`config.mk`:
```
export PLATFORM = asap7
export DESIGN_NAME = fetch_sequencer
export DESIGN_NICKNAME = d
export VERILOG_FILES = /design/src/rtl/fetch_sequencer.sv
export SDC_FILE = /design/constraint.sdc
export NUM_CORES = 1
export LEC_CHECK = 0
export BUFFER_PORTS_ARGS = -buffer_cell BUFx4_ASAP7_75t_R
export CAP_MARGIN = 20
export CORE_MARGIN = 1
export CORE_UTILIZATION = 50
export CORNER = TC
export CTS_CLUSTER_DIAMETER = 10
export DETAILED_ROUTE_END_ITERATION = 10
export GPL_TIMING_DRIVEN = 0
export PLACE_DENSITY = 0.79
export SETUP_SLACK_MARGIN = 15.0
export SYNTH_ARGS = -nofsm -noshare
export SYNTH_HDL_FRONTEND = slang
export SYNTH_SLANG_ARGS = --single-unit
export TNS_END_PERCENT = 1
```
`constraint.sdc`:
```
# times in ps, capacitances in fF
create_clock -name clk -period 580 [get_ports clk]
set_input_delay 87 -clock clk [delete_from_list [all_inputs] [get_ports clk]]
set_output_delay 87 -clock clk [all_outputs]
set_load 0.5 [all_outputs]
```
`src/rtl/fetch_sequencer.sv`:
```
// -----------------------------------------------------------------------------
// fetch_sequencer
//
// Owns the program counter of the MIPS core and sequences instruction fetch.
// A four-state FSM supports free-run, single-step from a board button, and one
// hardware breakpoint. Each instruction passes FETCH (memory request until
// imem_ready) and EXEC (one-cycle commit pulse, next-PC update).
//
// Parameters
//   RESET_PC     PC value loaded on reset.
//
// Ports
//   clk          system clock, rising edge.
//   reset        asynchronous, active-low reset.
//   run_mode     1 = free-run, 0 = single-step.
//   step         synchronized, debounced button level (rising edge used).
//   resume       single-cycle pulse that leaves HALT.
//   bp_enable    breakpoint enable.
//   bp_addr      breakpoint PC.
//   imem_req     fetch request.
//   imem_addr    fetch address (always equals pc).
//   imem_ready   read data valid this cycle.
//   imem_rdata   instruction word from memory.
//   branch_off   sign-extended branch word offset.
//   branch_c     00 none, 01 BEQ, 10 BNE, 11 never taken.
//   zero         ALU zero flag.
//   jump         J-type jump.
//   instr        latched current instruction.
//   instr_valid  commit pulse, high for the single EXEC cycle.
//   pc           current PC.
//   state        WAIT=0, FETCH=1, EXEC=2, HALT=3.
//   halted       state == HALT.
// -----------------------------------------------------------------------------
module fetch_sequencer #(
    parameter logic [31:0] RESET_PC = 32'h0000_0000
) (
    input  logic        clk,
    input  logic        reset,
    input  logic        run_mode,
    input  logic        step,
    input  logic        resume,
    input  logic        bp_enable,
    input  logic [31:0] bp_addr,
    output logic        imem_req,
    output logic [31:0] imem_addr,
    input  logic        imem_ready,
    input  logic [31:0] imem_rdata,
    input  logic [31:0] branch_off,
    input  logic [1:0]  branch_c,
    input  logic        zero,
    input  logic        jump,
    output logic [31:0] instr,
    output logic        instr_valid,
    output logic [31:0] pc,
    output logic [1:0]  state,
    output logic        halted
);

    typedef enum logic [1:0] {
        st_wait  = 2'd0,
        st_fetch = 2'd1,
        st_exec  = 2'd2,
        st_halt  = 2'd3
    } state_t;

    state_t      state_q, state_d;
    logic [31:0] pc_q;
    logic [31:0] instr_q;
    logic        bp_skip_q;
    logic        step_q;

    logic        step_rise;
    logic        bp_hit;
    logic        fetch_done;
    logic        br_taken;
    logic [31:0] pc4;
    logic [31:0] next_pc;

    // step_q follows the button every cycle, so an edge seen outside WAIT is
    // consumed there and never replayed later.
    assign step_rise = step & ~step_q;

    // bp_skip lets the breakpointed instruction through exactly once after
    // resume; EXEC clears it so a later return to bp_addr halts again.
    assign bp_hit     = bp_enable && (pc_q == bp_addr) && !bp_skip_q;
    assign fetch_done = imem_req && imem_ready;

    assign pc4      = pc_q + 32'd4;
    assign br_taken = ((branch_c == 2'b01) && zero) || ((branch_c == 2'b10) && !zero);

    always_comb begin
        if (jump)
            next_pc = {pc4[31:28], instr_q[25:0], 2'b00};
        else if (br_taken)
            next_pc = pc4 + (branch_off << 2);
        else
            next_pc = pc4;
    end

    // State register.
    // NOTE: sequential state uses non-blocking assignments so every register
    // samples the pre-edge values of the others, independent of block order.
    always_ff @(posedge clk or negedge reset) begin
        if (!reset)
            state_q <= st_wait;
        else
            state_q <= state_d;
    end

    // Next-state logic.
    // NOTE: state_d gets a default before the case so no path leaves it
    // unassigned, which would otherwise infer a latch.
    always_comb begin
        state_d = state_q;
        case (state_q)
            st_wait:  if (run_mode || step_rise) state_d = st_fetch;
            st_fetch: begin
                if (bp_hit)
                    state_d = st_halt;
                else if (imem_ready)
                    state_d = st_exec;
            end
            st_exec:  state_d = run_mode ? st_fetch : st_wait;
            st_halt:  if (resume) state_d = st_fetch;
            default:  state_d = st_wait;
        endcase
    end

    // Outputs decoded from the current state; the request is suppressed in
    // the cycle a breakpoint is detected.
    always_comb begin
        imem_req    = (state_q == st_fetch) && !bp_hit;
        instr_valid = (state_q == st_exec);
        halted      = (state_q == st_halt);
    end

    // Datapath registers: PC moves only on the edge that ends EXEC, so
    // imem_addr is stable for the whole FETCH.
    // NOTE: every register here is a small flop with a defined reset value;
    // reset forces them asynchronously, aborting any in-flight instruction.
    always_ff @(posedge clk or negedge reset) begin
        if (!reset) begin
            pc_q      <= RESET_PC;
            instr_q   <= 32'd0;
            bp_skip_q <= 1'b0;
            step_q    <= 1'b0;
        end else begin
            step_q <= step;
            if (fetch_done)
                instr_q <= imem_rdata;
            if (state_q == st_exec) begin
                pc_q      <= next_pc;
                bp_skip_q <= 1'b0;
            end else if ((state_q == st_halt) && resume) begin
                bp_skip_q <= 1'b1;
            end
        end
    end

    assign imem_addr = pc_q;
    assign pc        = pc_q;
    assign instr     = instr_q;
    assign state     = state_q;

endmodule
```
======== Yosys cells after proc, flatten, opt, wreduce, memory -nomap -nowiden ========
Cells that the tools add are included.
storage, ports and cells
  register bits after elaboration ......... 68
  logic and storage cells ................. 43
  output and inout bits ................... 101
cells by class
  mux-type cells .......................... 10
  equality and inequality tests ........... 9
  reductions and logical operators ........ 15
  bitwise operators ....................... 2
  add/sub/neg operators ................... 2
operators by type and width
  cell                     count
  $mux W32                 2
  $add A32 B3 Y32 const B  1
  $add A32 B32 Y32         1
  $eq A32 B32 Y1           1
  $mux W2                  4
  $pmux W2 S4              1
  $logic_and A1 B1 Y1      7
  $eq A2 B2 Y1 const B     3
  $eq A2 B1 Y1 const B     2
  $ne A2 B2 Y1 const B     2
  $logic_not A1 Y1         3
  $mux W1                  3
  $ne A3 B3 Y1 const B     1
  $reduce_and A3 Y1        1
  $logic_not A2 Y1         1
  $logic_or A1 B1 Y1       2
  $reduce_bool A2 Y1       1
  $and A1 B1 Y1            1
  $not A1 Y1               1

======== Logic depth before layout (Yosys ltp) ========
Gate-level depths: netlist (run 1).
  depth in word-level cells ............... 6
  gate-level depth with buffers ........... 17
  depth with buffers taken out ............ 14

======== Worst setup path after synthesis (run 1) ========
Ideal clock, no wire load.
  path type ............................... flip-flop to flip-flop
  from .................................... register pc_q[4] (netlist: imem_addr[4])
  to ...................................... register pc_q[31] (netlist: imem_addr[31])
  cell stages (with the launch flop) ...... 17
  path buffers ............................ 4
  arrival time ............................ 540.1 ps
  path slack .............................. 18.2 ps
  cells stage by stage .................... DFFASRHQNx1 -> OR5x1 -> BUFx3 -> OR4x1 -> BUFx6f -> OR4x1 -> BUFx6f -> OR3x1 -> BUFx6f -> XNOR2x1 -> OA22x2 -> AO21x1 -> OR3x1 -> OA21x2 -> AND4x1 -> NOR2x1 -> AND4x2
on the way
  longest elaborated chain between the ends .. 4
RTL lines
  item                    RTL line  RTL
  start, declared         67        logic [31:0] pc_q;
  start signal, assigned  152       pc_q <= next_pc;
  $add A32 B3 Y32 *       88        assign pc4 = pc_q + 32'd4;
  $add A32 B32 Y32        95        next_pc = pc4 + (branch_off << 2);
  $mux W32                94        else if (br_taken)
  $mux W32 *              92        if (jump)
Every way passes the cells marked *; elsewhere a longest branch is shown, timed or not.
A chain may end at the register's enable or synchronous reset.

======== Worst setup path after layout (run 1) ========
  from .................................... register pc_q[2] (netlist: imem_addr[2])
  to ...................................... register pc_q[31] (netlist: imem_addr[31])
Same word-level chain as after synthesis.

==> metrics.md, run 1 <==
| Metric | Value |
|---|---|
| Worst-Margin Slew | `177 ps` |
| Fin. max-slew vios | `0` |
| Family with the most delay on the worst path | `simple AND/OR/NAND/NOR gates` |
| R2R cell count | `17` |
| Status | `finished, final reports clean` |
| Hold Crit Class | `input port to flip-flop` |
| Final setup violation count | `0` |
| Clk slew on worst S/H paths | `23 ps` |
| Synth top area cells | `DFFASRHQNx1, XNOR2x2, AO21x1` |
| # IOs | `208` |
| Drt pass-1 iters | `4` |
| Post-synthesis compound-gate area fraction | `0.220` |
| Vias in the first global route | `8473` |
| Slowest stage cell, crit path | `DFFASRHQNx1` |
| Chip height | `16.8 um` |
| Top-count cell post-synth | `XNOR2x2` |
| Data required time of the critical path | `627 ps` |
| Number of remaining DRC errors | `0` |
| Simple-gate area share of the yosys netlist | `0.257` |
| First-pass GRT wire length | `4430 um` |
| Adder-cell area share of the yosys netlist | `0.0243` |
| Final nets | `1306` |
| Syn Area/Cell | `0.122 um^2` |
| Core area | `214 um^2` |
| M2 WL | `1050 um` |
| Post-synth top flop | `DFFASRHQNx1` |
| Hold Buf Count CTS | `0` |
| Worst path buffer plus inverter count | `5` |
| #FFs+latches synth | `66` |
| Fin area | `139 um^2` |
| Htree depth | `3` |
| Register area share after synthesis | `0.230` |
| Row count | `54` |
| Worst hold slack | `29.9 ps` |
| Max Root-Sink Buffers | `2` |
| Clock Latency Late Sink | `64 ps` |
| Worst-path cell chain | `BUFx6f > OR5x1 > BUFx3 > OR4x1 > BUFx6f > OR4x1 > BUFx6f > OR3x1 > BUFx6f > XNOR2x1 > OA22x2 > AO21x1 > OR3x1 > OA21x2 > AND4x1 > NOR2x1 > AND4x2` |
| TritonCTS clock tree | `done` |
| Final worst slack | `13.8 ps` |
| PwrDens | `11000 mW/mm^2` |
| Routed M3 length | `1360 um` |
| CP max stage delay | `67 ps` |
| Cell count after synthesis | `893` |
| Peak supply drop | `3.08 mV` |
| Vias | `9461` |
| Inserted Clock Buffers | `9` |
| Max Cap Viol | `0` |
| Pin count of the biggest net entering global routing | `67` |
| WL/cell | `2.27 um` |
| FFs w/ async S/R, synth | `1.00` |
| Place WS | `-16.3 ps` |
| Yosys cell types | `44` |
| Post-synthesis xor/xnor area fraction | `0.165` |
| Setup TNS Final | `0 ps` |
| Port Buffer Count | `193` |
| FMAX | `1.77 GHz` |
| Via density | `7.22` |
| Hold path cells | `1` |
| Critical path fanouts, max | `8` |
| Total Routing Usage GR | `0.125` |
| Hold Violations, Final | `0` |
| Worst Setup Start Kind | `flip-flop` |
| Leakage power total | `109 nW` |
| Min cycle time layout | `566 ps` |
| Final RePlAce weighted congestion | `0.605` |
| HPWL Detailed | `2410 um` |
| Final total power | `1.53 mW` |
| Layout area overhead | `28.0%` |
| Largest family of logic cells by synthesized area | `simple AND/OR/NAND/NOR gates` |
| Crit path kind | `flip-flop to flip-flop` |
| Final ANT Viol Nets | `0` |
| Synth cell count leaders | `XNOR2x2, INVx1, AO21x1, BUFx2, DFFASRHQNx1` |
| CP Data Arrival Time | `613 ps` |
| Post-Route WL | `2980 um` |
| Die ar. | `281 um^2` |
| Synth area leader | `DFFASRHQNx1` |
| CP dominant cell by count | `BUFx6f` |
| Initial DRC Count | `262` |
| GR Overflow Total | `0` |
| Synthesis Warnings | `1` |
| CTS root buf | `BUFx4` |
| Filler instances | `1153` |
| Layout cell share with drive strength beyond 1 | `0.490` |
| Post-synth top area share | `0.230` |
| RSZ-0062 raised after global routing | `true` |
| M4 wire length | `435 um` |
| Synthesized cell area | `109 um^2` |
| Sink Count | `66` |
| Area of placed instances | `135 um^2` |
| Worst Setup End Kind | `flip-flop` |
| Ant. Diodes | `0` |
| Tcrit/Tclk final | `0.976` |
| Initial Util | `0.508` |
| Rel. slew slack | `0.446` |
| Final Skew | `4.32 ps` |
| Die X | `16.8 um` |
| Levels on crit path | `17` |
## layout make-up
cell class,instances,area [um^2],area share
clock buffers,10,1.09,0.00785
well taps,108,3.15,0.0226
repair buffers,225,22.5,0.162
inverters,100,4.39,0.0315
tie cells,70,3.06,0.0220
multi-input cells,638,72.8,0.523
clock inverters,6,0.496,0.00356
flip-flops and latches,66,25.0,0.180
plain buffers,87,6.75,0.0485
## routing by layer
metal	vias to the layer above	share of wire	track usage
M1	3520	-	-
M2	4996	0.35	0.292
M3	799	0.46	0.238
M4	142	0.15	0.0432
M5	2	0.043	0.0382
M6	2	0	0
M7	-	0	0
## flip-flops by register name (all words and copies together) (netlist names)
name / count
instr: 32
imem_addr: 30
state: 2
bp_skip_q: 1
step_q: 1
## cell families (layout without fill, tap and decap cells)
logic type      Yosys count  after routing
compound gates          211            211
other cells               2             70
flops                    66             66
simple gates            296            296
fa+ha+maj                19             19
buf+inv                 187            428
xor+xnor                112            112
## placed cells by master (no fill, tap or decap), drive strengths merged, types with 5 or more instances in the layout
cell	n
OAI21	10
OA21	32
OR5	12
NAND2	48
AO21	89
AND2	41
OA31	5
NOR2	62
OR3	33
AOI22	6
AND4	11
AO221	8
XOR2	6
OR4	25
MAJ	17
INV	106
AND3	28
DFFASRHQN	66
TIEHI	66
OA22	5
AOI21	15
BUF	322
OA211	20
NOR3	13
XNOR2	106
OR2	18
AOI211	6
## stage by stage
stage / util / std cells
2_1_floorplan: - / 961
3_3_place_gp: 0.629 / 1262
3_5_place_dp: 0.629 / 1262
4_1_cts: 0.641 / 1288
5_1_grt: 0.650 / 1310
6_report: 0.650 / 1310
## what timing repair did
action / 4_1_cts / 5_1_grt
endpoints found under the setup margin: 5 / 5
setup buffers: 10 / 21
gates resized for setup: 4 / 1
pin swaps: 1 / 15
cloned: 0 / 1
## power breakdown
group	internal (mW)	total (mW)	switching, mW
clock	0.0384	0.0923	0.0539
combinational	0.643	1.14	0.499
sequential	0.229	0.296	0.0667
## worst paths after layout
| kind | endpoint | startpoint | slack, ps |
|---|---|---|---|
| worst min-delay path | step_q | step | 30 |
| worst min register to register | bp_skip_q | bp_skip_q | 63 |
| worst max register to register | imem_addr[31] | imem_addr[2] | 14 |
| max in group asynchronous | imem_addr[28] | reset | 487 |
| min in group asynchronous | instr[3] | reset | 43 |
| worst max-delay path | imem_addr[31] | imem_addr[2] | 14 |
## worst register-to-register path, stage by stage (launching register included)
cell         delay [ps]
DFFASRHQNx1          67
BUFx6f               25
OR5x1                38
BUFx3                23
OR4x1                43
BUFx6f               24
OR4x1                44
BUFx6f               23
OR3x1                35
BUFx6f               23
XNOR2x1              23
OA22x2               34
AO21x1               28
OR3x1                35
OA21x2               28
AND4x1               18
NOR2x1               10
AND4x2               32
Note: power is estimated with default switching activity, not from simulation.
==> run 2: changes to the inputs <==
--- a/config.mk
+++ b/config.mk
@@ -13,7 +13,7 @@
 export CTS_CLUSTER_DIAMETER = 10
 export DETAILED_ROUTE_END_ITERATION = 10
 export GPL_TIMING_DRIVEN = 0
-export PLACE_DENSITY = 0.79
+export PLACE_DENSITY_LB_ADDON = 0.08
 export SETUP_SLACK_MARGIN = 15.0
 export SYNTH_ARGS = -nofsm -noshare
 export SYNTH_HDL_FRONTEND = slang
==> constraint.sdc (replaced) <==
# times in ps, capacitances in fF
create_clock -name clk -period 560 [get_ports clk]
set_input_delay 84 -clock clk [delete_from_list [all_inputs] [get_ports clk]]
set_output_delay 84 -clock clk [all_outputs]
set_load 0.5 [all_outputs]
==> run 2 against run 1 <==
- the flow now finishes with violations (setup timing)
- non-clock buffer count fell by 10
- clock skew is 0.18 ps higher
- core utilization down 0.33 points
- combinational power is 4% higher
- global-route usage rose by 0.12 points
- clock power grew 5.4%
- die area stayed put
- largest cell class unchanged
- largest power group unchanged
==> metrics.md, run 2 (synthesized netlist as in run 1, its figures left out) <==
| Metric | Value |
|---|---|
| Worst Setup End Kind | `flip-flop (unchanged)` |
| Crit path kind | `flip-flop to flip-flop (unchanged)` |
| Worst-path cell chain | `BUFx6f > OR5x1 > BUFx3 > OR4x1 > BUFx6f > OR4x1 > BUFx6f > OR4x1 > XNOR2x2 > MAJx2 > AO21x1 > OR3x1 > OA21x2 > AND4x1 > NOR2x1 > AND4x2 (was BUFx6f > OR5x1 > BUFx3 > OR4x1 > BUFx6f > OR4x1 > BUFx6f > OR3x1 > BUFx6f > XNOR2x1 > OA22x2 > AO21x1 > OR3x1 > OA21x2 > AND4x1 > NOR2x1 > AND4x2)` |
| Fin area | `139 um^2 (about the same)` |
| Htree depth | `3 (unchanged)` |
| Data required time of the critical path | `608 ps (was 627 ps)` |
| Area of placed instances | `135 um^2 (unchanged)` |
| Total Routing Usage GR | `0.126 (was 0.125)` |
| CP Data Arrival Time | `613 ps (about the same)` |
| Final cell utilization of the core | `0.647 (was 0.650)` |
| Slowest stage cell, crit path | `DFFASRHQNx1 (unchanged)` |
| Area occupied by multi-input gates | `72.9 um^2 (was 72.8 um^2)` |
| Number of remaining DRC errors | `0 (unchanged)` |
| Final nets | `1296 (was 1306)` |
| Drt pass-1 iters | `4 (unchanged)` |
| WL/cell | `2.29 um (was 2.27 um)` |
| Ant. Diodes | `0 (unchanged)` |
| Most frequent cells in the layout | `BUFx4, XNOR2x2, INVx1, AO21x1, BUFx2 (unchanged)` |
| Tcrit/Tclk final | `1.01 (was 0.976)` |
| Worst hold start | `step (unchanged)` |
| Placed insts | `1262 (unchanged)` |
| CP max stage delay | `63 ps (was 67 ps)` |
| Worst Setup Start Kind | `flip-flop (unchanged)` |
| First-pass GRT wire length | `4440 um (was 4430 um)` |
| Die ar. | `281 um^2 (unchanged)` |
| Initial DRC Count | `170 (was 262)` |
| Family with the most delay on the worst path | `simple AND/OR/NAND/NOR gates (unchanged)` |
| Pin count of the biggest net entering global routing | `67 (unchanged)` |
| HPWL Detailed | `2410 um (about the same)` |
| Failing checks | `setup timing` |
| FMAX | `1.77 GHz (about the same)` |
| Fin cells | `1300 (was 1310)` |
| Fin. max-slew vios | `0 (unchanged)` |
| Status | `finished, violations left (was finished, final reports clean)` |
| Hold Crit Class | `input port to flip-flop (unchanged)` |
| Initial Util | `0.508 (unchanged)` |
| Clk slew on worst S/H paths | `25 ps (was 23 ps)` |
| Post-Route WL | `2980 um (about the same)` |
| Vias | `9279 (was 9461)` |
| Rel. slew slack | `0.414 (was 0.446)` |
| Layout area overhead | `27.4% (was 28.0%)` |
| Leakage power total | `108 nW (was 109 nW)` |
| # IOs | `208 (unchanged)` |
| Row count | `54 (unchanged)` |
| Reg2reg start | `imem_addr[3] (was imem_addr[2])` |
| PwrDens | `11400 mW/mm^2 (was 11000 mW/mm^2)` |
| Port Buffer Count | `193 (unchanged)` |
| Layout cell share with drive strength beyond 1 | `0.487 (was 0.490)` |
| Max Root-Sink Buffers | `2 (unchanged)` |
| Max Cap Viol | `0 (unchanged)` |
| Via density | `7.14 (was 7.22)` |
| Most common cell after layout, fill and taps aside | `BUFx4 (unchanged)` |
| Critical path fanouts, max | `8 (unchanged)` |
| Inserted Clock Buffers | `9 (unchanged)` |
| Die X | `16.8 um (unchanged)` |
| Register area | `25.0 um^2 (unchanged)` |
| Final setup violation count | `2 (was 0)` |
| Final ANT Viol Nets | `0 (unchanged)` |
| Final RePlAce weighted congestion | `0.588 (was 0.605)` |
| Sink Count | `66 (unchanged)` |
| Filler instances | `1224 (was 1153)` |
| Vias in the first global route | `8271 (was 8473)` |
| Core area | `214 um^2 (unchanged)` |
| RSZ-0062 raised after global routing | `true (unchanged)` |
| Worst-Margin Slew | `187 ps (was 177 ps)` |
| Max reg flops | `32 (unchanged)` |
| Final total power | `1.58 mW (was 1.53 mW)` |
| Clock Latency Late Sink | `65 ps (was 64 ps)` |
| Worst path buffer plus inverter count | `4 (was 5)` |
| Final Skew | `4.50 ps (was 4.32 ps)` |
| Hold Violations, Final | `0 (unchanged)` |
| Final worst slack | `-5.46 ps (was 13.8 ps)` |
| Min cycle time layout | `565 ps (was 566 ps)` |
| CTS root buf | `BUFx4 (unchanged)` |
| Peak supply drop | `2.93 mV (was 3.08 mV)` |
| CP startpoint | `imem_addr[3] (was imem_addr[2])` |
| Chip height | `16.8 um (unchanged)` |
| TritonCTS clock tree | `done (unchanged)` |
| GR Overflow Total | `0 (unchanged)` |
run 2: what timing repair did:
| action | in CTS | in global routing |
|---|---|---|
| setup endpoints to repair | 9 | 13 |
| hold buffers | 0 | 0 |
| resized for setup | 5 | 3 |
| pin swaps | 10 | 18 |
| setup buffers | 15 | 7 |
run 2: final timing paths:
path	slack [ps]	cells past startpoint	to
max reg2reg	-5	16	imem_addr[31]
min in group asynchronous	38	1	instr[30]
min reg2reg	66	1	bp_skip_q
max in group asynchronous	467	1	imem_addr[19]
min	25	1	step_q
max	-5	16	imem_addr[31]
run 2: worst reg2reg max path, stage delays in order, from the launching register on:
cell and delay [ps]:
DFFASRHQNx1 63, BUFx6f 22, OR5x1 41, BUFx3 23, OR4x1 39, BUFx6f 24, OR4x1 45, BUFx6f 22
OR4x1 52, XNOR2x2 35, MAJx2 31, AO21x1 29, OR3x1 33, OA21x2 30, AND4x1 19, NOR2x1 11
AND4x2 32
run 2: cell type report:
| class | instances | share of cell area |
|---|---|---|
| multi-input cells | 638 | 0.526 |
| flip-flops and latches | 66 | 0.181 |
| repair buffers | 215 | 0.156 |
| plain buffers | 87 | 0.0488 |
| inverters | 100 | 0.0317 |
| well taps | 108 | 0.0227 |
| tie cells | 70 | 0.0221 |
| clock buffers | 9 | 0.00663 |
| clock inverters | 7 | 0.00473 |
run 2: metal layers:
metal | wire length [um] | vias up | track usage
M6 | 0 | 0 | 0
M4 | 420 | 124 | 0.0501
M5 | 115 | 0 | 0.0324
M3 | 1360 | 749 | 0.237
M7 | 0 | - | 0
M2 | 1090 | 4907 | 0.298
M1 | - | 3499 | -
run 2: report_power, final:
part | internal (mW) | switching (mW) | leakage [nW] | total [mW]
sequential | 0.237 | 0.0652 | 11.7 | 0.302
clock | 0.0359 | 0.0614 | 1.87 | 0.0973
combinational | 0.665 | 0.520 | 94.3 | 1.19
run 2: per-stage QoR:
step	hold WS, ps	setup slack [ps]	TNS [ps]
2_1_floorplan	58.6	-1.85	-1.85
3_3_place_gp	65.2	-42.7	-158
3_5_place_dp	65.7	-45.7	-172
4_1_cts	24.5	-8.10	-13.5
5_1_grt	21.5	-16.7	-66.1
6_report	25.5	-5.46	-5.55
